**src/rtl/i2c_fifo_block.sv**
```systemverilog
// ---------------------------------------------------------------------------
// i2c_fifo_block
//
// Purpose: two first-word-fall-through synchronous FIFOs that sit in front of
// the I2C master. The transmit FIFO is filled by the register interface and
// drained by the master. The receive FIFO is filled by the master datapath
// and drained by the register interface. Each FIFO has an occupancy count and
// sticky overflow/underflow flags.
//
// Optional feature macro: I2C_FIFO_THRESHOLD_EN
//   When defined, the almost-full / almost-empty ports are added for both
//   FIFOs. They are computed from the registered count and the
//   ALMOST_FULL_LEVEL / ALMOST_EMPTY_LEVEL parameters.
//
// Ports (i2c_fifo_block):
//   i2c_core_clock_i      core clock, rising edge
//   reset_bit_i           synchronous active-high reset, highest priority
//   clear_trans_fifo_i    flush the transmit FIFO and its sticky flags
//   clear_rev_fifo_i      flush the receive FIFO and its sticky flags
//   clear_status_i        clear all four sticky flags (a same-cycle error wins)
//   cpu_wr_en_i/_data_i   push into the transmit FIFO
//   master_rd_en_i        pop from the transmit FIFO
//   trans_data_o          transmit head byte, 0 while empty
//   trans_fifo_*_o        transmit empty / full / count
//   master_wr_en_i/_data_i push into the receive FIFO
//   cpu_rd_en_i           pop from the receive FIFO
//   rev_data_o            receive head byte, 0 while empty
//   rev_fifo_*_o          receive empty / full / count
//   *_overflow_o/_underflow_o  sticky error flags
//   *_almost_full_o/_almost_empty_o  threshold flags (optional)
// ---------------------------------------------------------------------------

// One FWFT FIFO. Both FIFOs of the block use this structure.
module i2c_fifo_core #(
    parameter int DATA_WIDTH         = 8,
    parameter int DEPTH              = 16,
    parameter int ADDR_WIDTH         = 4,
    parameter int ALMOST_FULL_LEVEL  = 12,
    parameter int ALMOST_EMPTY_LEVEL = 4
) (
    input  logic                  clk,
    input  logic                  srst,
    input  logic                  i_flush,
    input  logic                  i_clear_status,
    input  logic                  i_wr_en,
    input  logic [DATA_WIDTH-1:0] i_wr_data,
    input  logic                  i_rd_en,
    output logic [DATA_WIDTH-1:0] o_rd_data,
    output logic                  o_empty,
    output logic                  o_full,
    output logic [ADDR_WIDTH:0]   o_count,
    output logic                  o_overflow,
    output logic                  o_underflow
`ifdef I2C_FIFO_THRESHOLD_EN
    ,
    output logic                  o_almost_full,
    output logic                  o_almost_empty
`endif
);

    localparam logic [ADDR_WIDTH:0] FULL_COUNT = (ADDR_WIDTH+1)'(DEPTH);

    // Elaboration-time sanity checks on the configuration.
    if (DEPTH < 2 || ADDR_WIDTH != $clog2(DEPTH) || (1 << ADDR_WIDTH) != DEPTH) begin : g_bad_depth
        $error("i2c_fifo_core: DEPTH must be a power of two >= 2 and ADDR_WIDTH = log2(DEPTH)");
    end
    if (ALMOST_FULL_LEVEL > DEPTH || ALMOST_EMPTY_LEVEL > DEPTH) begin : g_bad_level
        $error("i2c_fifo_core: threshold levels must not exceed DEPTH");
    end

    logic [DATA_WIDTH-1:0] r_mem [DEPTH];
    logic [ADDR_WIDTH-1:0] r_wr_ptr;
    logic [ADDR_WIDTH-1:0] r_rd_ptr;
    logic [ADDR_WIDTH:0]   r_count;
    logic                  r_overflow;
    logic                  r_underflow;

    logic w_empty;
    logic w_full;
    logic w_push_ok;
    logic w_pop_ok;

    // Status comes only from the registered count, so enables never reach
    // empty/full combinationally.
    assign w_empty   = (r_count == '0);
    assign w_full    = (r_count == FULL_COUNT);
    assign w_push_ok = i_wr_en && !w_full;
    assign w_pop_ok  = i_rd_en && !w_empty;

    // Storage is never reset; only the pointers define what is valid.
    always_ff @(posedge clk) begin
        if (!srst && !i_flush && w_push_ok) begin
            r_mem[r_wr_ptr] <= i_wr_data;
        end
    end

    always_ff @(posedge clk) begin
        if (srst || i_flush) begin
            r_wr_ptr    <= '0;
            r_rd_ptr    <= '0;
            r_count     <= '0;
            r_overflow  <= 1'b0;
            r_underflow <= 1'b0;
        end else begin
            if (w_push_ok) begin
                r_wr_ptr <= r_wr_ptr + 1'b1;
            end
            if (w_pop_ok) begin
                r_rd_ptr <= r_rd_ptr + 1'b1;
            end
            case ({w_push_ok, w_pop_ok})
                2'b10:   r_count <= r_count + 1'b1;
                2'b01:   r_count <= r_count - 1'b1;
                default: r_count <= r_count;
            endcase
            // A new error event outranks a same-cycle status clear.
            if (i_wr_en && w_full) begin
                r_overflow <= 1'b1;
            end else if (i_clear_status) begin
                r_overflow <= 1'b0;
            end
            if (i_rd_en && w_empty) begin
                r_underflow <= 1'b1;
            end else if (i_clear_status) begin
                r_underflow <= 1'b0;
            end
        end
    end

    // First-word-fall-through head; reads as zero whenever nothing is valid.
    assign o_rd_data   = w_empty ? '0 : r_mem[r_rd_ptr];
    assign o_empty     = w_empty;
    assign o_full      = w_full;
    assign o_count     = r_count;
    assign o_overflow  = r_overflow;
    assign o_underflow = r_underflow;

`ifdef I2C_FIFO_THRESHOLD_EN
    assign o_almost_full  = (r_count >= (ADDR_WIDTH+1)'(ALMOST_FULL_LEVEL));
    assign o_almost_empty = (r_count <= (ADDR_WIDTH+1)'(ALMOST_EMPTY_LEVEL));
`endif

endmodule

module i2c_fifo_block #(
    parameter int DATA_WIDTH         = 8,
    parameter int DEPTH              = 16,
    parameter int ADDR_WIDTH         = 4,
    parameter int ALMOST_FULL_LEVEL  = 12,
    parameter int ALMOST_EMPTY_LEVEL = 4
) (
    input  logic                  i2c_core_clock_i,
    input  logic                  reset_bit_i,
    input  logic                  clear_trans_fifo_i,
    input  logic                  clear_rev_fifo_i,
    input  logic                  clear_status_i,
    input  logic                  cpu_wr_en_i,
    input  logic [DATA_WIDTH-1:0] cpu_wr_data_i,
    input  logic                  master_rd_en_i,
    output logic [DATA_WIDTH-1:0] trans_data_o,
    output logic                  trans_fifo_empty_o,
    output logic                  trans_fifo_full_o,
    output logic [ADDR_WIDTH:0]   trans_count_o,
    input  logic                  master_wr_en_i,
    input  logic [DATA_WIDTH-1:0] master_wr_data_i,
    input  logic                  cpu_rd_en_i,
    output logic [DATA_WIDTH-1:0] rev_data_o,
    output logic                  rev_fifo_empty_o,
    output logic                  rev_fifo_full_o,
    output logic [ADDR_WIDTH:0]   rev_count_o,
    output logic                  trans_overflow_o,
    output logic                  trans_underflow_o,
    output logic                  rev_overflow_o,
    output logic                  rev_underflow_o
`ifdef I2C_FIFO_THRESHOLD_EN
    ,
    output logic                  trans_almost_full_o,
    output logic                  trans_almost_empty_o,
    output logic                  rev_almost_full_o,
    output logic                  rev_almost_empty_o
`endif
);

    i2c_fifo_core #(
        .DATA_WIDTH         (DATA_WIDTH),
        .DEPTH              (DEPTH),
        .ADDR_WIDTH         (ADDR_WIDTH),
        .ALMOST_FULL_LEVEL  (ALMOST_FULL_LEVEL),
        .ALMOST_EMPTY_LEVEL (ALMOST_EMPTY_LEVEL)
    ) u_trans_fifo (
        .clk            (i2c_core_clock_i),
        .srst           (reset_bit_i),
        .i_flush        (clear_trans_fifo_i),
        .i_clear_status (clear_status_i),
        .i_wr_en        (cpu_wr_en_i),
        .i_wr_data      (cpu_wr_data_i),
        .i_rd_en        (master_rd_en_i),
        .o_rd_data      (trans_data_o),
        .o_empty        (trans_fifo_empty_o),
        .o_full         (trans_fifo_full_o),
        .o_count        (trans_count_o),
        .o_overflow     (trans_overflow_o),
        .o_underflow    (trans_underflow_o)
`ifdef I2C_FIFO_THRESHOLD_EN
        ,
        .o_almost_full  (trans_almost_full_o),
        .o_almost_empty (trans_almost_empty_o)
`endif
    );

    i2c_fifo_core #(
        .DATA_WIDTH         (DATA_WIDTH),
        .DEPTH              (DEPTH),
        .ADDR_WIDTH         (ADDR_WIDTH),
        .ALMOST_FULL_LEVEL  (ALMOST_FULL_LEVEL),
        .ALMOST_EMPTY_LEVEL (ALMOST_EMPTY_LEVEL)
    ) u_rev_fifo (
        .clk            (i2c_core_clock_i),
        .srst           (reset_bit_i),
        .i_flush        (clear_rev_fifo_i),
        .i_clear_status (clear_status_i),
        .i_wr_en        (master_wr_en_i),
        .i_wr_data      (master_wr_data_i),
        .i_rd_en        (cpu_rd_en_i),
        .o_rd_data      (rev_data_o),
        .o_empty        (rev_fifo_empty_o),
        .o_full         (rev_fifo_full_o),
        .o_count        (rev_count_o),
        .o_overflow     (rev_overflow_o),
        .o_underflow    (rev_underflow_o)
`ifdef I2C_FIFO_THRESHOLD_EN
        ,
        .o_almost_full  (rev_almost_full_o),
        .o_almost_empty (rev_almost_empty_o)
`endif
    );

endmodule

```
**config.mk**
```make
export PLATFORM = ihp-sg13g2
export DESIGN_NAME = i2c_fifo_block
export DESIGN_NICKNAME = d
export VERILOG_FILES = /design/src/rtl/i2c_fifo_block.sv
export SDC_FILE = /design/constraint.sdc
export NUM_CORES = 1
export LEC_CHECK = 0
export CORE_MARGIN = 20
export CORE_UTILIZATION = 45
export CTS_BUF_LIST = sg13g2_buf_8
export CTS_CLUSTER_DIAMETER = 30
export CTS_CLUSTER_SIZE = 4
export DETAILED_ROUTE_END_ITERATION = 8
export DONT_BUFFER_PORTS = 1
export MAX_ROUTING_LAYER = Metal4
export PLACE_DENSITY = 0.63
export SLEW_MARGIN = 20
export SYNTH_ARGS = -nofsm -noshare
export SYNTH_HDL_FRONTEND = slang
export SYNTH_SLANG_ARGS = --single-unit
```
**constraint.sdc**
```tcl
create_clock -name i2c_core_clock_i -period 1.6 [get_ports i2c_core_clock_i]
set_input_delay 0.16 -clock i2c_core_clock_i [delete_from_list [all_inputs] [get_ports i2c_core_clock_i]]
set_output_delay 0.16 -clock i2c_core_clock_i [all_outputs]
set_load 0.01 [all_outputs]
```
**ihp-sg13g2_excerpts/config.mk**
```make
# Excerpt of ihp-sg13g2/config.mk
# A value set with ?= is a default, which the design's own settings replace.
export DONT_USE_CELLS += \
sg13g2_lgcp_1 \
sg13g2_sighold \
sg13g2_slgcp_1 \
sg13g2_dfrbp_2
export MIN_ROUTING_LAYER    ?= Metal2
export MAX_ROUTING_LAYER    ?= Metal5
```
**ihp-sg13g2_excerpts/tech.lef**
```lef
# Excerpt of ihp-sg13g2/lef/sg13g2_tech.lef
LAYER Metal2
  TYPE ROUTING ;
  DIRECTION VERTICAL ;
  PITCH 0.48 ;
  WIDTH 0.20 ;
END Metal2
LAYER Metal3
  TYPE ROUTING ;
  DIRECTION HORIZONTAL ;
  PITCH 0.42 ;
  WIDTH 0.20 ;
END Metal3
LAYER Metal4
  TYPE ROUTING ;
  DIRECTION VERTICAL ;
  PITCH 0.48 ;
  WIDTH 0.20 ;
END Metal4
LAYER Metal5
  TYPE ROUTING ;
  DIRECTION HORIZONTAL ;
  PITCH 0.42 ;
  WIDTH 0.20 ;
END Metal5
# Excerpt of ihp-sg13g2/lef/sg13g2_stdcell.lef
SITE CoreSite
  CLASS CORE ;
  SIZE 0.48 BY 3.78 ;
END CoreSite
```
**ihp-sg13g2_excerpts/setRC.tcl**
```tcl
# Excerpt of ihp-sg13g2/setRC.tcl
# Resistance in kohm and capacitance in pF, per um of wire. Final timing uses extracted values instead.
set_layer_rc -layer Metal2 -resistance 2.53519E-03 -capacitance 1.69121E-04
set_layer_rc -layer Metal3 -resistance 1.54329E-03 -capacitance 1.82832E-04
set_layer_rc -layer Metal4 -resistance 6.31424E-04 -capacitance 1.66454E-04
set_layer_rc -layer Metal5 -resistance 6.84051E-04 -capacitance 8.57431E-05
set_wire_rc -signal -resistance 2.07259E-03 -capacitance 1.73072E-04
set_wire_rc -clock -resistance 2.48603E-03 -capacitance 1.44812E-04
```
**ihp-sg13g2_excerpts/cells.lib**
```liberty
/* An excerpt, not the whole library; the values are those that the flow read. Cells: for some kinds
   of gate, the type with the most instances after synthesis of run 1. Some cells of the worst setup
   path after layout of run 1 are included. Delay tables are given for some arcs of that path. Of an
   arc's conditions, only those that set its delay on the path are kept. The other tables are
   samples, cut to their first index points. Other cells, attributes and tables are omitted. */
/* ihp-sg13g2/lib/sg13g2_stdcell_typ_1p20V_25C.lib */
library (sg13g2_stdcell_typ_1p20V_25C) {
  delay_model : table_lookup;
  capacitive_load_unit (1,pf);
  leakage_power_unit : "1pW";
  time_unit : "1ns";
  voltage_unit : "1V";
  nom_temperature : 25;
  nom_voltage : 1.2;
  operating_conditions (sg13g2_stdcell_typ_1p20V_25C) {
    process : 1;
    temperature : 25;
    voltage : 1.2;
  }
  lu_table_template (TIMING_DELAY_7x7ds1) {
    variable_1 : input_net_transition;
    variable_2 : total_output_net_capacitance;
  }
  power_lut_template (passive_POWER_7x1ds1) {
    variable_1 : input_transition_time;
  }
  cell (sg13g2_a221oi_1) {
    area : 14.5152;
    pin (Y) {
      direction : "output";
      function : "!((A1*A2)+(B1*B2)+C1)";
      timing () {
        related_pin : "B1";
        timing_sense : negative_unate;
        timing_type : combinational;
        when : "(A1 * !A2 * B2 * !C1)";
        cell_rise (TIMING_DELAY_7x7ds1) {
          index_1 ("0.0186, 0.0966, 0.174, 0.3294, 0.6408, 1.263, 2.5074");
          index_2 ("0.001, 0.0234, 0.039, 0.0648, 0.108, 0.18, 0.3");
          values ( \
            "0.0954356, 0.296232, 0.433787, 0.660945, 1.04095, 1.67418, 2.72955", \
            "0.122105, 0.32595, 0.464102, 0.691878, 1.0722, 1.70558, 2.76193", \
            "0.141586, 0.351917, 0.490416, 0.718543, 1.0994, 1.73289, 2.78956", \
            "0.169938, 0.40228, 0.54362, 0.772564, 1.15366, 1.78748, 2.84372", \
            "0.207464, 0.48954, 0.64349, 0.881386, 1.26593, 1.90095, 2.95675", \
            "0.254606, 0.618826, 0.801697, 1.06937, 1.4767, 2.12261, 3.17955", \
            "0.323366, 0.80188, 1.03714, 1.36095, 1.83484, 2.5348, 3.6255" \
          );
        }
      }
    }
    pin (A1) {
      direction : "input";
      capacitance : 0.00296655;
    }
    pin (A2) {
      direction : "input";
      capacitance : 0.00300247;
    }
    pin (B1) {
      direction : "input";
      capacitance : 0.00292453;
    }
    pin (B2) {
      direction : "input";
      capacitance : 0.00302059;
    }
    pin (C1) {
      direction : "input";
      capacitance : 0.0028559;
    }
  }
  cell (sg13g2_buf_1) {
    area : 7.2576;
    cell_leakage_power : 110.317;
    pin (X) {
      direction : "output";
      function : "A";
    }
    pin (A) {
      direction : "input";
      capacitance : 0.00226339;
    }
  }
  cell (sg13g2_dfrbpq_1) {
    area : 48.9888;
    cell_leakage_power : 510.516;
    pin (Q) {
      direction : "output";
      function : "IQ";
    }
    pin (CLK) {
      direction : "input";
      capacitance : 0.00276968;
      internal_power () {
        rise_power (passive_POWER_7x1ds1) {
          index_1 ("0.0186, 0.0966");
          values ( \
            "0.0110468, 0.0106605" \
          );
        }
      }
    }
    pin (D) {
      direction : "input";
      capacitance : 0.00141962;
    }
    pin (RESET_B) {
      direction : "input";
      capacitance : 0.00508666;
    }
    ff (IQ,IQN) {
      clear : "RESET_B'";
      clocked_on : "CLK";
      next_state : "D";
    }
  }
  cell (sg13g2_mux2_1) {
    area : 18.144;
    cell_leakage_power : 246.339;
    pin (X) {
      direction : "output";
      function : "(!S*A0)+(S*A1)";
    }
    pin (A0) {
      direction : "input";
      capacitance : 0.00278055;
    }
    pin (A1) {
      direction : "input";
      capacitance : 0.00288461;
    }
    pin (S) {
      direction : "input";
      capacitance : 0.00505031;
    }
  }
  cell (sg13g2_mux4_1) {
    area : 38.1024;
    pin (X) {
      direction : "output";
      function : "(A0*(!S0*!S1))+(A1*(S0*!S1))+(A2*(!S0*S1))+(A3*(S0*S1))";
      timing () {
        related_pin : "S0";
        timing_sense : negative_unate;
        timing_type : combinational;
        when : "(A2 * !A3 * S1)";
        cell_rise (TIMING_DELAY_7x7ds1) {
          index_1 ("0.0186, 0.0966, 0.174, 0.3294, 0.6408, 1.263, 2.5074");
          index_2 ("0.001, 0.0234, 0.039, 0.0648, 0.108, 0.18, 0.3");
          values ( \
            "0.175779, 0.256402, 0.301511, 0.373926, 0.494211, 0.694209, 1.02728", \
            "0.21308, 0.294029, 0.338883, 0.411314, 0.532334, 0.731548, 1.06431", \
            "0.238237, 0.318773, 0.363891, 0.436381, 0.556708, 0.756573, 1.09035", \
            "0.275811, 0.356416, 0.401294, 0.473722, 0.594029, 0.793962, 1.12679", \
            "0.329027, 0.40965, 0.454814, 0.527097, 0.647316, 0.847113, 1.1798", \
            "0.400326, 0.482234, 0.526959, 0.59931, 0.719753, 0.919616, 1.25221", \
            "0.490342, 0.573973, 0.618512, 0.691125, 0.811876, 1.01172, 1.34459" \
          );
        }
      }
    }
    pin (A0) {
      direction : "input";
      capacitance : 0.0027824;
    }
    pin (A1) {
      direction : "input";
      capacitance : 0.00275974;
    }
    pin (A2) {
      direction : "input";
      capacitance : 0.00278105;
    }
    pin (A3) {
      direction : "input";
      capacitance : 0.00284281;
    }
    pin (S0) {
      direction : "input";
      capacitance : 0.00824878;
    }
    pin (S1) {
      direction : "input";
      capacitance : 0.00501805;
    }
  }
  cell (sg13g2_nor2_1) {
    area : 7.2576;
    cell_leakage_power : 82.9235;
    pin (Y) {
      direction : "output";
      function : "!(A+B)";
    }
    pin (A) {
      direction : "input";
      capacitance : 0.00304068;
    }
    pin (B) {
      direction : "input";
      capacitance : 0.00291906;
    }
  }
  cell (sg13g2_o21ai_1) {
    area : 9.072;
    cell_leakage_power : 126.64;
    pin (Y) {
      direction : "output";
      function : "!((A1+A2)*B1)";
      timing () {
        related_pin : "B1";
        timing_sense : negative_unate;
        timing_type : combinational;
        when : "(!A1 * A2)";
        cell_fall (TIMING_DELAY_7x7ds1) {
          index_1 ("0.0186, 0.0966, 0.174, 0.3294, 0.6408, 1.263, 2.5074");
          index_2 ("0.001, 0.0234, 0.039, 0.0648, 0.108, 0.18, 0.3");
          values ( \
            "0.0305325, 0.125421, 0.189685, 0.295857, 0.473533, 0.769475, 1.2627", \
            "0.0513187, 0.164905, 0.230136, 0.336448, 0.514298, 0.81075, 1.30396", \
            "0.0623565, 0.198658, 0.268314, 0.376429, 0.554242, 0.850408, 1.34397", \
            "0.0764785, 0.250706, 0.332275, 0.450627, 0.633447, 0.929889, 1.42266", \
            "0.0946925, 0.325776, 0.429484, 0.57201, 0.778373, 1.08925, 1.58432", \
            "0.116567, 0.429012, 0.565673, 0.750947, 1.00547, 1.36629, 1.89842", \
            "0.139551, 0.558188, 0.747135, 0.995308, 1.33004, 1.78661, 2.42144" \
          );
        }
      }
    }
    pin (A1) {
      direction : "input";
      capacitance : 0.00337155;
    }
    pin (A2) {
      direction : "input";
      capacitance : 0.0033406;
    }
    pin (B1) {
      direction : "input";
      capacitance : 0.00320963;
    }
  }
}
```
# The excerpt's cells in the synthesized netlist of run 1
# synth_cell_usage
lib_cell,n,area_um2
dfrbpq_1,294,14402.7
mux2_1,287,5207.3
mux4_1,64,2438.6
buf_1,44,319.3
nor2_1,41,297.6
o21ai_1,37,335.7
a221oi_1,9,130.6
types not in the excerpt (30),248,3285.7
total,1024,26417.4

# Cell delays on the worst setup path of the routed design of run 1
# Loads are pin plus wire capacitance. Wire resistance can move a delay away from a plain table lookup.
# layout_path_start
path_kind,reg2out
launch_clock_arrival_ns,0.3375
# layout_path_arcs
lib_cell,arc,edge_in_out,input_wire_delay_ns,input_slew_ns,fanout,load_cap_pF,cell_delay_ns,out_arrival_ns
dfrbpq_2,CLK -> Q,rise -> fall,0.0000,0.0252,5,0.0466,0.2316,0.5690
buf_8,A -> X,fall -> fall,0.0003,0.0811,2,0.0300,0.1031,0.6725
mux4_1,S0 -> X,fall -> rise,0.0003,0.0281,1,0.0031,0.1878,0.8606
nand2b_1,A_N -> Y,rise -> rise,0.0000,0.0351,1,0.0052,0.0713,0.9319
o21ai_1,B1 -> Y,rise -> fall,0.0000,0.0508,1,0.0036,0.0508,0.9827
a221oi_1,B1 -> Y,fall -> rise,0.0000,0.0528,1,0.0137,0.2215,1.2042
buf_2,A -> X,rise -> rise,0.0003,0.2343,1,0.0128,0.1504,1.3549
# layout_path_end
t_arrival_ns,1.3552
required_ns,1.4400
setup_slack_ns,0.0848

==> results of run 1 <==
-- flip-flops by register name (all words and copies together) (netlist names), named ones only --
register,count
u_rev_fifo.o_count,5
u_rev_fifo.o_overflow,1
u_rev_fifo.o_underflow,1
u_rev_fifo.r_mem,128
u_rev_fifo.r_rd_ptr,4
u_rev_fifo.r_wr_ptr,4
u_trans_fifo.o_count,5
u_trans_fifo.o_overflow,1
u_trans_fifo.o_underflow,1
u_trans_fifo.r_mem,128
u_trans_fifo.r_rd_ptr,4
u_trans_fifo.r_wr_ptr,4
-- report_power, final --
part | internal (mW) | total (mW) | switching [mW]
clock network | 6.00 | 8.80 | 2.80
registers | 10.3 | 10.4 | 0.0975
logic | 0.416 | 0.792 | 0.375
-- per-layer routing --
| metal | vias up | part of all wire | GRT usage |
|---|---|---|---|
| Metal5 | - | 0 | - |
| Metal4 | 0 | 0.0033 | 0 |
| Metal3 | 32 | 0.43 | 0.114 |
| Metal2 | 3937 | 0.57 | 0.185 |
| Metal1 | 4701 | - | - |
-- synthesized netlist by cell type (9+ instances only) --
master    count
o21ai_1      37
buf_8        38
mux2_1      287
nor4_2       11
nor2_1       41
mux4_1       64
and2_1       12
nand2_1       9
dfrbpq_1    294
buf_4        13
a221oi_1      9
a21oi_1      22
inv_1        11
buf_1        44
nand2b_1     22
buf_2        29
nand4_1      11
xnor2_1      10
-- worst paths after layout --
| check | from | end | slack [ns] | depth (start not counted) |
|---|---|---|---|---|
| worst max register to register | u_rev_fifo.r_wr_ptr[2] | u_rev_fifo.r_mem[6][3] | 0.22 | 5 |
| worst min register to register | u_rev_fifo.r_mem[11][1] | u_rev_fifo.r_mem[11][1] | 0.31 | 1 |
| worst min-delay path | cpu_wr_en_i | u_trans_fifo.r_wr_ptr[3] | 0.02 | 4 |
| worst max-delay path | flip-flop | rev_data_o[0] | 0.08 | 6 |
-- repair_timing --
item / CTS / global route
cloned: 0 / 0
gates resized for setup: 21 / 22
pin swaps: 2 / 2
setup endpoints to repair: 16 / 16
endpoints found under the hold margin: 262 / 0
hold buffers: 22 / 0
setup buffers: 2 / 3
-- kinds of logic after synthesis --
logic type / Yosys count / synth area share
multiplexers: 351 / 0.289
flip-flops: 294 / 0.545
AND/OR/NAND/NOR: 151 / 0.0591
buffers and inverters: 139 / 0.0708
AO/OA/AOI/OAI: 78 / 0.0297
XOR/XNOR: 10 / 0.00549
other: 1 / 0.000275
-- per-stage QoR --
| step | area [µm²] | util | power [mW] | hold slack, ns | std cells |
|---|---|---|---|---|---|
| final | 32000 | 0.555 | 20.0 | 0.0214 | 1544 |
| after global routing | 32000 | 0.555 | 20.5 | 0.00238 | 1544 |
| after CTS | 31600 | 0.548 | 20.0 | 0.00315 | 1507 |
| after detailed placement | 27700 | 0.481 | 11.2 | 0.293 | 1297 |
| after global placement | 27700 | 0.481 | 11.1 | 0.287 | 1297 |
| after floorplan | 28500 | - | 11.1 | 0.282 | 1317 |
-- area by class of cell --
type | instances | area, µm²
clock inverters | 57 | 356
flip-flops and latches | 294 | 14400
inverters | 12 | 67.1
multi-input cells | 590 | 10200
fillers | 2922 | 25600
repair buffers | 168 | 1790
clock buffers | 129 | 3040
tie cells | 294 | 2130
-- worst max-delay path, cell delays in order (launching register included) --
cell and delay [ns]:
dfrbpq_2 0.23, buf_8 0.10, mux4_1 0.19, nand2b_1 0.07
o21ai_1 0.05, a221oi_1 0.22, buf_2 0.15
-- cell usage in the layout, fill, tap and decap left out, types with 2 or more instances in the layout --
| cell type | Yosys | routed |
|---|---|---|
| nor4_2 | 11 | 11 |
| mux2_1 | 287 | 287 |
| or4_2 | 7 | 7 |
| tiehi | 1 | 294 |
| or2_1 | 3 | 3 |
| nor2_1 | 41 | 40 |
| dlygate4sd3_1 | 0 | 22 |
| or3_1 | 5 | 5 |
| dfrbpq_1 | 294 | 288 |
| inv_2 | 1 | 26 |
| a21o_1 | 2 | 2 |
| and3_1 | 5 | 5 |
| nand2_1 | 9 | 9 |
| nor3_1 | 2 | 2 |
| a22oi_1 | 6 | 6 |
| a21oi_1 | 22 | 19 |
| o21ai_1 | 37 | 37 |
| dfrbpq_2 | 0 | 6 |
| nor4_1 | 4 | 4 |
| a21oi_2 | 1 | 4 |
| xnor2_1 | 10 | 10 |
| inv_1 | 11 | 43 |
| and4_1 | 3 | 3 |
| buf_2 | 29 | 46 |
| buf_8 | 38 | 142 |
| nand2b_1 | 22 | 21 |
| mux4_1 | 64 | 64 |
| buf_4 | 13 | 5 |
| nand3_1 | 8 | 8 |
| and2_1 | 12 | 12 |
| nor2b_1 | 5 | 5 |
| a221oi_1 | 9 | 9 |
| nand4_1 | 11 | 11 |
| buf_1 | 44 | 81 |
==> results.ini, run 1 <==
[run_status]
run_status=complete, but fails checks
violations=max-fanout violations

[route]
dr.pass1.iters=4
vias=8670
viasPerCell=5.62
detail_route.wl_per_cell_um=29.2
wl_metal4_um=150
drt_iter0_markers=276
route.metal3.wl_um=19300
ant_nets=0
drt-total-wl_um=45100
route.detailed.drc=0
wl_metal2_um=25700

[yosys]
synth_warnings=1
synth.largest_area_cell=dfrbpq_1
syn_avg_cell_area_um2=25.8
syn_area_um2=26400
yosysSeqAreaShare=0.545
synth_cell_type_count=37
ys_seq_elements=294
synth_top_cell_area_share=0.545
ys.flop_type=dfrbpq_1
synthCells=1024
synthTopCellsByArea=dfrbpq_1 55%, mux2_1 20%, mux4_1 9.2%

[sta]
tightest_slew_ns=0.457
slew_violations=0
timing.final.crit_share=0.947
hold_viol=0
final.setup.tns_ns=0
fmax_mhz=660
rsz0062_at_grt=yes
drv_fanout=1
relSlewSlack=0.818
finalSetupViolCount=0
period_needed_ns=1.52
setup_slack_ns=0.0849
finClkSkew_ns=0.0125

[global_route]
grtUsageTotal=0.101
grt_max_degree=17
grt_overflow=0
grt_first_pass_wirelength_um=68300
grt_pass1_vias=9528
antenna_found_initial=0

[worst_setup_path]
worstSetupStartpointType=flip-flop
crit_fanout=5
end_kind=output port
worstSetupPathType=flip-flop to output port
arrival_ns=1.36
cp.required_ns=1.44

[placement]
place_ws_ns=0.170
hpwl_um=30600
numPortBuffers=0
place_congestion=0.575

[cells_and_area]
layout-drive-gt1-share=0.163
diodes=0
syn2layout_area_growth_pct=21.0
fin_nets=1499

[floorplanning]
pin_count=59
die_w_um=282
initial_core_util=0.459
design.core.area_um2=57600
std_cell_rows=63
die_h_um=282
die-area_um2=79700
tap-cell-count=0

[clock_tree]
clk_latency_ns=0.34
max-clock-path-buffers=3
cts_max_level=4
cts_tree=done
clkSlewWorstSetupHoldPaths_ns=0.03
cts-root-buf=buf_8
cts.sinks=294
numCtsBuffers=114

[pwr]
power.density_nw_per_um2=626
power_leakage_nw=1830
peakVddDrop_mv=5.86

[flow_run]
maxCapViolations=0

[hold_path]
hp-class=input pin to flip-flop

Power figures use the tool's default switching activity.
==> run 2: changes to the inputs <==
- CORE_UTILIZATION: 45 -> 55
- PLACE_DENSITY: 0.63 -> 0.75
==> results.ini, run 2 (synthesis results as in run 1) <==
[clock_tree]
numCtsBuffers=111  ; was 114
cts.sinks=294  ; unchanged
max-clock-path-buffers=3  ; unchanged
cts_max_level=4  ; unchanged
cts_tree=done  ; unchanged
clk_latency_ns=0.34  ; about the same
clkSlewWorstSetupHoldPaths_ns=0.02  ; was 0.03 ns
cts-root-buf=buf_8  ; unchanged

[pwr]
total_power_mw=19.1  ; was 20.0 mW
peakVddDrop_mv=10.2  ; was 5.86 mV
p_sw_mw=3.11  ; was 3.27 mW
p_clk_frac=0.413  ; was 0.440
comb_power_share=0.042  ; was 0.040
power.density_nw_per_um2=610  ; was 626 nW/µm²
power_leakage_nw=1220  ; was 1830 nW
p_int_mw=16.0  ; was 16.7 mW
seqPwrFrac=0.545  ; was 0.521
sw_frac_of_total=0.163  ; about the same

[run_status]
run_status=complete, but fails checks  ; unchanged
violations=max-fanout violations  ; unchanged

[floorplanning]
die_h_um=259  ; was 282 µm
std_cell_rows=57  ; was 63
initial_core_util=0.560  ; was 0.459
design.core.area_um2=47200  ; was 57600 µm²
die_w_um=259  ; was 282 µm
die-area_um2=67200  ; was 79700 µm²
tap-cell-count=0  ; unchanged
pin_count=59  ; unchanged

[hold_path]
hp-start=master_wr_en_i  ; was cpu_wr_en_i
hp-class=input pin to flip-flop  ; unchanged

[sta]
relSlewSlack=0.678  ; was 0.818
hold_viol=0  ; unchanged
period_needed_ns=1.53  ; was 1.52 ns
timing.final.crit_share=0.957  ; was 0.947
slew_violations=0  ; unchanged
finalSetupViolCount=0  ; unchanged
tightest_slew_ns=0.807  ; was 0.457 ns
finClkSkew_ns=0.0103  ; was 0.0125 ns
rsz0062_at_grt=yes  ; unchanged
hold_ws_ns=0.0324  ; was 0.0214 ns
drv_fanout=1  ; unchanged
fmax_mhz=653  ; was 660 MHz
setup_slack_ns=0.0694  ; was 0.0849 ns

[worst_setup_path]
r2r-start=u_rev_fifo.o_count[2]  ; was u_rev_fifo.r_wr_ptr[2]
arrival_ns=1.37  ; was 1.36 ns
end_kind=output port  ; unchanged
worstSetupPathType=flip-flop to output port  ; unchanged
worstSetupStartpointType=flip-flop  ; unchanged
crit_fanout=7  ; was 5
cp.required_ns=1.44  ; about the same

[global_route]
grtUsageTotal=0.120  ; was 0.101
grt_max_degree=17  ; unchanged
antenna_found_initial=0  ; unchanged
grt_pass1_vias=9400  ; was 9528
grt_overflow=0  ; unchanged
grt_first_pass_wirelength_um=67900  ; was 68300 µm

[placement]
place_congestion=0.599  ; was 0.575
place_ws_ns=0.106  ; was 0.170 ns
numPortBuffers=0  ; unchanged
hpwl_um=31000  ; was 30600 µm

[route]
detail_route.wl_per_cell_um=29.9  ; was 29.2 µm
drt-total-wl_um=45000  ; was 45100 µm
dr.pass1.iters=4  ; unchanged
ant_nets=0  ; unchanged
route.detailed.drc=0  ; unchanged
drt_iter0_markers=306  ; was 276
viasPerCell=5.90  ; was 5.62
vias=8874  ; was 8670

[flow_run]
maxCapViolations=0  ; unchanged

[cells_and_area]
diodes=0  ; unchanged
fin_nets=1475  ; was 1499
multi_input_area_um2=10200  ; unchanged
top_regs=u_rev_fifo.r_mem x128, u_trans_fifo.r_mem x128  ; unchanged
fill_cells=2053  ; was 2922
syn2layout_area_growth_pct=18.7  ; was 21.0%
layout-drive-gt1-share=0.137  ; was 0.163
mostFrequentLayoutCell=tiehi  ; unchanged
regArea_um2=14400  ; unchanged
final_cell_mix=294 x tiehi, 288 x dfrbpq_1, 287 x mux2_1  ; unchanged

## run 2: cell count changes in the layout (fill, tap and decap cells not counted), moves of 2 or more
cell,change
buf_1,+4
buf_8,-16
inv_2,-4
buf_2,-28
buf_4,+3
inv_1,+2
## run 2: path summary, 6_finish.rpt
path | endpoint | slack (ns) | depth (start not counted)
worst min register to register | u_rev_fifo.r_mem[0][2] | 0.31 | 1
worst max-delay path | rev_data_o[5] | 0.07 | 6
worst min-delay path | u_rev_fifo.r_wr_ptr[2] | 0.03 | 4
worst max register to register | u_rev_fifo.r_mem[3][4] | 0.12 | 6
## run 2: cell type report
class                           instances  share of cell area
Timing Repair Buffer                  147              0.0503
Clock buffer                          113              0.0850
Multi-Input combinational cell        590               0.324
Inverter                               12             0.00214
Sequential cell                       294               0.460
Clock inverter                         55              0.0108
Tie cell                              294              0.0680
## run 2: per-stage QoR
step                std cells  setup TNS (ns)   util  area [µm²]
global route             1505         -0.0316  0.665       31400
CTS                      1468               0  0.657       31000
global placement         1277               0  0.584       27600
floorplan                1317               0      -       28500
detailed placement       1277               0  0.584       27600
finish                   1505               0  0.665       31400
## run 2: routing by layer
| metal | vias to the layer above | routed length [µm] | global-route usage |
|---|---|---|---|
| Metal5 | - | 0 | - |
| Metal4 | 0 | 564 | 0.000260 |
| Metal3 | 128 | 19200 | 0.136 |
| Metal2 | 4110 | 25200 | 0.220 |
| Metal1 | 4636 | - | - |
## run 2: repair_timing
action	CTS	global route
pin swaps	2	5
endpoints found under the setup margin	16	24
hold buffers	23	0
endpoints found under the hold margin	260	0
resized for setup	16	16
gates cloned	0	0
setup buffers	0	4
## run 2: power by group through the flow
| stage | sequential (mW) | combinational [mW] | clock (mW) |
|---|---|---|---|
| 2_1_floorplan | 10.5 | 0.662 | 0 |
| 3_3_place_gp | 10.5 | 0.642 | 0 |
| 3_5_place_dp | 10.5 | 0.658 | 0 |
| 4_1_cts | 10.4 | 0.763 | 7.91 |
| 5_1_grt | 10.4 | 0.880 | 8.30 |
| 6_report | 10.4 | 0.802 | 7.89 |
## run 2: critical path, stage by stage, from the launching register on
cell and delay (ns):
dfrbpq_2 0.24, buf_8 0.12, buf_4 0.13, mux4_1 0.15, nand2b_1 0.07, o21ai_1 0.06, a221oi_1 0.26
==> run 3: changes to the inputs <==
- SYNTH_HIERARCHICAL: unset -> 1
==> results.ini, run 3 <==
[run_status]
run_status=complete, but fails checks  ; unchanged
violations=negative hold slack, max-fanout violations, negative setup slack  ; was max-fanout violations

[yosys]
synth_commonest_cells=294 x dfrbpq_1, 271 x mux2_1, 69 x mux4_1  ; was 294 x dfrbpq_1, 287 x mux2_1, 64 x mux4_1
synthCells=1017  ; was 1024
yosysSeqAreaShare=0.552  ; was 0.545
synth_warnings=5  ; was 1
syn_area_um2=26100  ; was 26400 µm²
ys.flop_type=dfrbpq_1  ; unchanged
synthTopCellsByArea=dfrbpq_1 55%, mux2_1 19%, mux4_1 10%  ; was dfrbpq_1 55%, mux2_1 20%, mux4_1 9.2%
synthMostInstantiatedCell=dfrbpq_1  ; unchanged
synth_cell_type_count=41  ; was 37
ys_seq_elements=294  ; unchanged
synth.largest_area_cell=dfrbpq_1  ; unchanged
synth_top_cell_area_share=0.552  ; was 0.545
syn_avg_cell_area_um2=25.6  ; was 25.8 µm²

[cells_and_area]
fill_cells=1935  ; was 2053
fin_nets=1487  ; was 1475
diodes=0  ; unchanged
stdcell_count=1520  ; was 1505
mostFrequentLayoutCell=tiehi  ; unchanged
syn2layout_area_growth_pct=20.7  ; was 18.7%
top_regs=u_rev_fifo/r_mem x128, u_trans_fifo/r_mem x128  ; was u_rev_fifo.r_mem x128, u_trans_fifo.r_mem x128
final_cell_mix=294 x tiehi, 289 x dfrbpq_1, 271 x mux2_1  ; was 294 x tiehi, 288 x dfrbpq_1, 287 x mux2_1
layout-drive-gt1-share=0.139  ; was 0.137

[floorplanning]
die_w_um=258  ; was 259 µm
die_h_um=258  ; was 259 µm
design.core.area_um2=46000  ; was 47200 µm²
die-area_um2=66500  ; was 67200 µm²
pin_count=59  ; unchanged
initial_core_util=0.567  ; was 0.560
tap-cell-count=0  ; unchanged
std_cell_rows=56  ; was 57

[worst_setup_path]
cp_slowest_stage_delay_ns=0.46  ; was 0.26 ns
worstSetupStartpoint=u_trans_fifo/o_count[4]
cp.required_ns=1.81  ; was 1.44 ns
cp_top_family=simple AND/OR/NAND/NOR gates  ; was compound AO/OA/AOI/OAI gates
cp_slowest_cell=nand2_1  ; was a221oi_1
end_kind=flip-flop  ; was output port
worstPathCellList=inv_1, o21ai_1, nor4_2, nand2_1, mux2_1  ; was buf_8, buf_4, mux4_1, nand2b_1, o21ai_1, a221oi_1
worstSetupPathType=flip-flop to flip-flop  ; was flip-flop to output port
worstSetupStartpointType=flip-flop  ; unchanged
crit_fanout=8  ; was 7
arrival_ns=1.82  ; was 1.37 ns
r2r-start=u_trans_fifo/o_count[4]  ; was u_rev_fifo.o_count[2]
crit_buf_inv=1  ; was 2

[route]
vias=8670  ; was 8874
viasPerCell=5.70  ; was 5.90
detail_route.wl_per_cell_um=29.0  ; was 29.9 µm
drt_iter0_markers=361  ; was 306
dr.pass1.iters=5  ; was 4
ant_nets=0  ; unchanged
wl_metal4_um=652  ; was 564 µm
wl_metal2_um=25300  ; was 25200 µm
route.detailed.drc=0  ; unchanged
drt-total-wl_um=44100  ; was 45000 µm
route.metal3.wl_um=18200  ; was 19200 µm

[clock_tree]
clk_latency_ns=0.33  ; was 0.34 ns
max-clock-path-buffers=3  ; unchanged
cts-root-buf=buf_8  ; unchanged
cts_tree=done  ; unchanged
cts_max_level=4  ; unchanged
numCtsBuffers=110  ; was 111
clkSlewWorstSetupHoldPaths_ns=0.02  ; about the same
cts.sinks=294  ; unchanged

[sta]
tightest_slew_ns=0.663  ; was 0.807 ns
drv_fanout=1  ; unchanged
fmax_mhz=620  ; was 653 MHz
hold_viol=13  ; was 0
finalSetupViolCount=5  ; was 0
hold_ws_ns=-0.0359  ; was 0.0324 ns
rsz0062_at_grt=yes  ; unchanged
setup_slack_ns=-0.0118  ; was 0.0694 ns
timing.final.crit_share=1.01  ; was 0.957
relSlewSlack=0.736  ; was 0.678
finClkSkew_ns=0.00648  ; was 0.0103 ns
period_needed_ns=1.61  ; was 1.53 ns
slew_violations=0  ; unchanged

[pwr]
power_leakage_nw=1150  ; was 1220 nW
power.density_nw_per_um2=603  ; was 610 nW/µm²
total_power_mw=19.0  ; was 19.1 mW
peakVddDrop_mv=8.42  ; was 10.2 mV

[global_route]
antenna_found_initial=0  ; unchanged
grt_first_pass_wirelength_um=67000  ; was 67900 µm
grtUsageTotal=0.120  ; about the same
grt_max_degree=17  ; unchanged
grt_pass1_vias=9405  ; was 9400
grt_overflow=0  ; unchanged

[placement]
place_inst=1275  ; was 1277
place_congestion=0.581  ; was 0.599
numPortBuffers=0  ; unchanged
hpwl_um=29700  ; was 31000 µm

[hold_path]
hp-start=cpu_wr_data_i[4]  ; was master_wr_en_i
hp-class=input pin to flip-flop  ; unchanged

[flow_run]
maxCapViolations=0  ; unchanged

## run 3: changes by cell type after synthesis, moves of 7 or more
cell / delta
o21ai_1: -21
buf_8: -19
mux2_1: -16
nand2b_1: -11
nor2b_1: +11
buf_2: -8
nor2_1: +8
buf_1: +7
nor4_2: -7
or4_2: -7
## run 3: final timing paths
path,slack [ns],cells after the start,to
worst min register to register,0.31,1,u_trans_fifo/r_mem[6][7]
worst max register to register,-0.01,5,u_trans_fifo/r_mem[1][2]
worst min-delay path,-0.04,1,u_trans_fifo/r_mem[6][4]
worst max-delay path,-0.01,5,u_trans_fifo/r_mem[1][2]
## run 3: per-stage QoR
stage	util	setup TNS, ns	worst slack (ns)	cell area [µm²]
global route	0.684	-1.25	-0.0921	31500
floorplan	-	0	0.295	28200
global placement	0.596	-0.0915	-0.0185	27400
finish	0.684	-0.0423	-0.0118	31500
detailed placement	0.596	-0.0107	-0.00362	27400
CTS	0.671	0	0.0000158	30900
## run 3: layer usage
layer   vias to the layer above  GRT usage  part of all wire
Metal1                     4659          -                 -
Metal4                        0   0.000788             0.015
Metal2                     3890      0.227              0.57
Metal3                      121      0.130              0.41
Metal5                        -          -                 0
## run 3: area by class of cell
cell class / count / area, µm² / area share
sequential: 294 / 14400 / 0.458
multi-input combinational: 595 / 10200 / 0.323
clock buffer: 113 / 2670 / 0.0847
tie: 294 / 2130 / 0.0678
timing repair buffer: 154 / 1680 / 0.0533
clock inverter: 57 / 348 / 0.0111
inverter: 13 / 72.6 / 0.00231
## run 3: cell families (layout without fill, tap and decap cells)
| logic type | Yosys count | after routing | synth area share |
|---|---|---|---|
| AND/OR/NAND/NOR | 185 | 185 | 0.0689 |
| other | 2 | 294 | 0.000556 |
| flip-flops | 294 | 294 | 0.552 |
| XOR/XNOR | 14 | 14 | 0.00779 |
| buffers and inverters | 126 | 337 | 0.0584 |
| multiplexers | 340 | 340 | 0.289 |
| AO/OA/AOI/OAI | 56 | 56 | 0.0229 |
## run 3: power breakdown
part           total, mW  internal [mW]  switching (mW)
clock network       7.89           5.28            2.61
logic              0.753          0.381           0.372
registers           10.3           10.3          0.0831
total               19.0           15.9            3.06
## run 3: timing repair
action | 4_1_cts | 5_1_grt
setup buffers | 3 | 17
endpoints found under the setup margin | 33 | 132
resized for setup | 16 | 23
endpoints found under the hold margin | 262 | 16
hold buffers | 20 | 3
pin swaps | 1 | 10
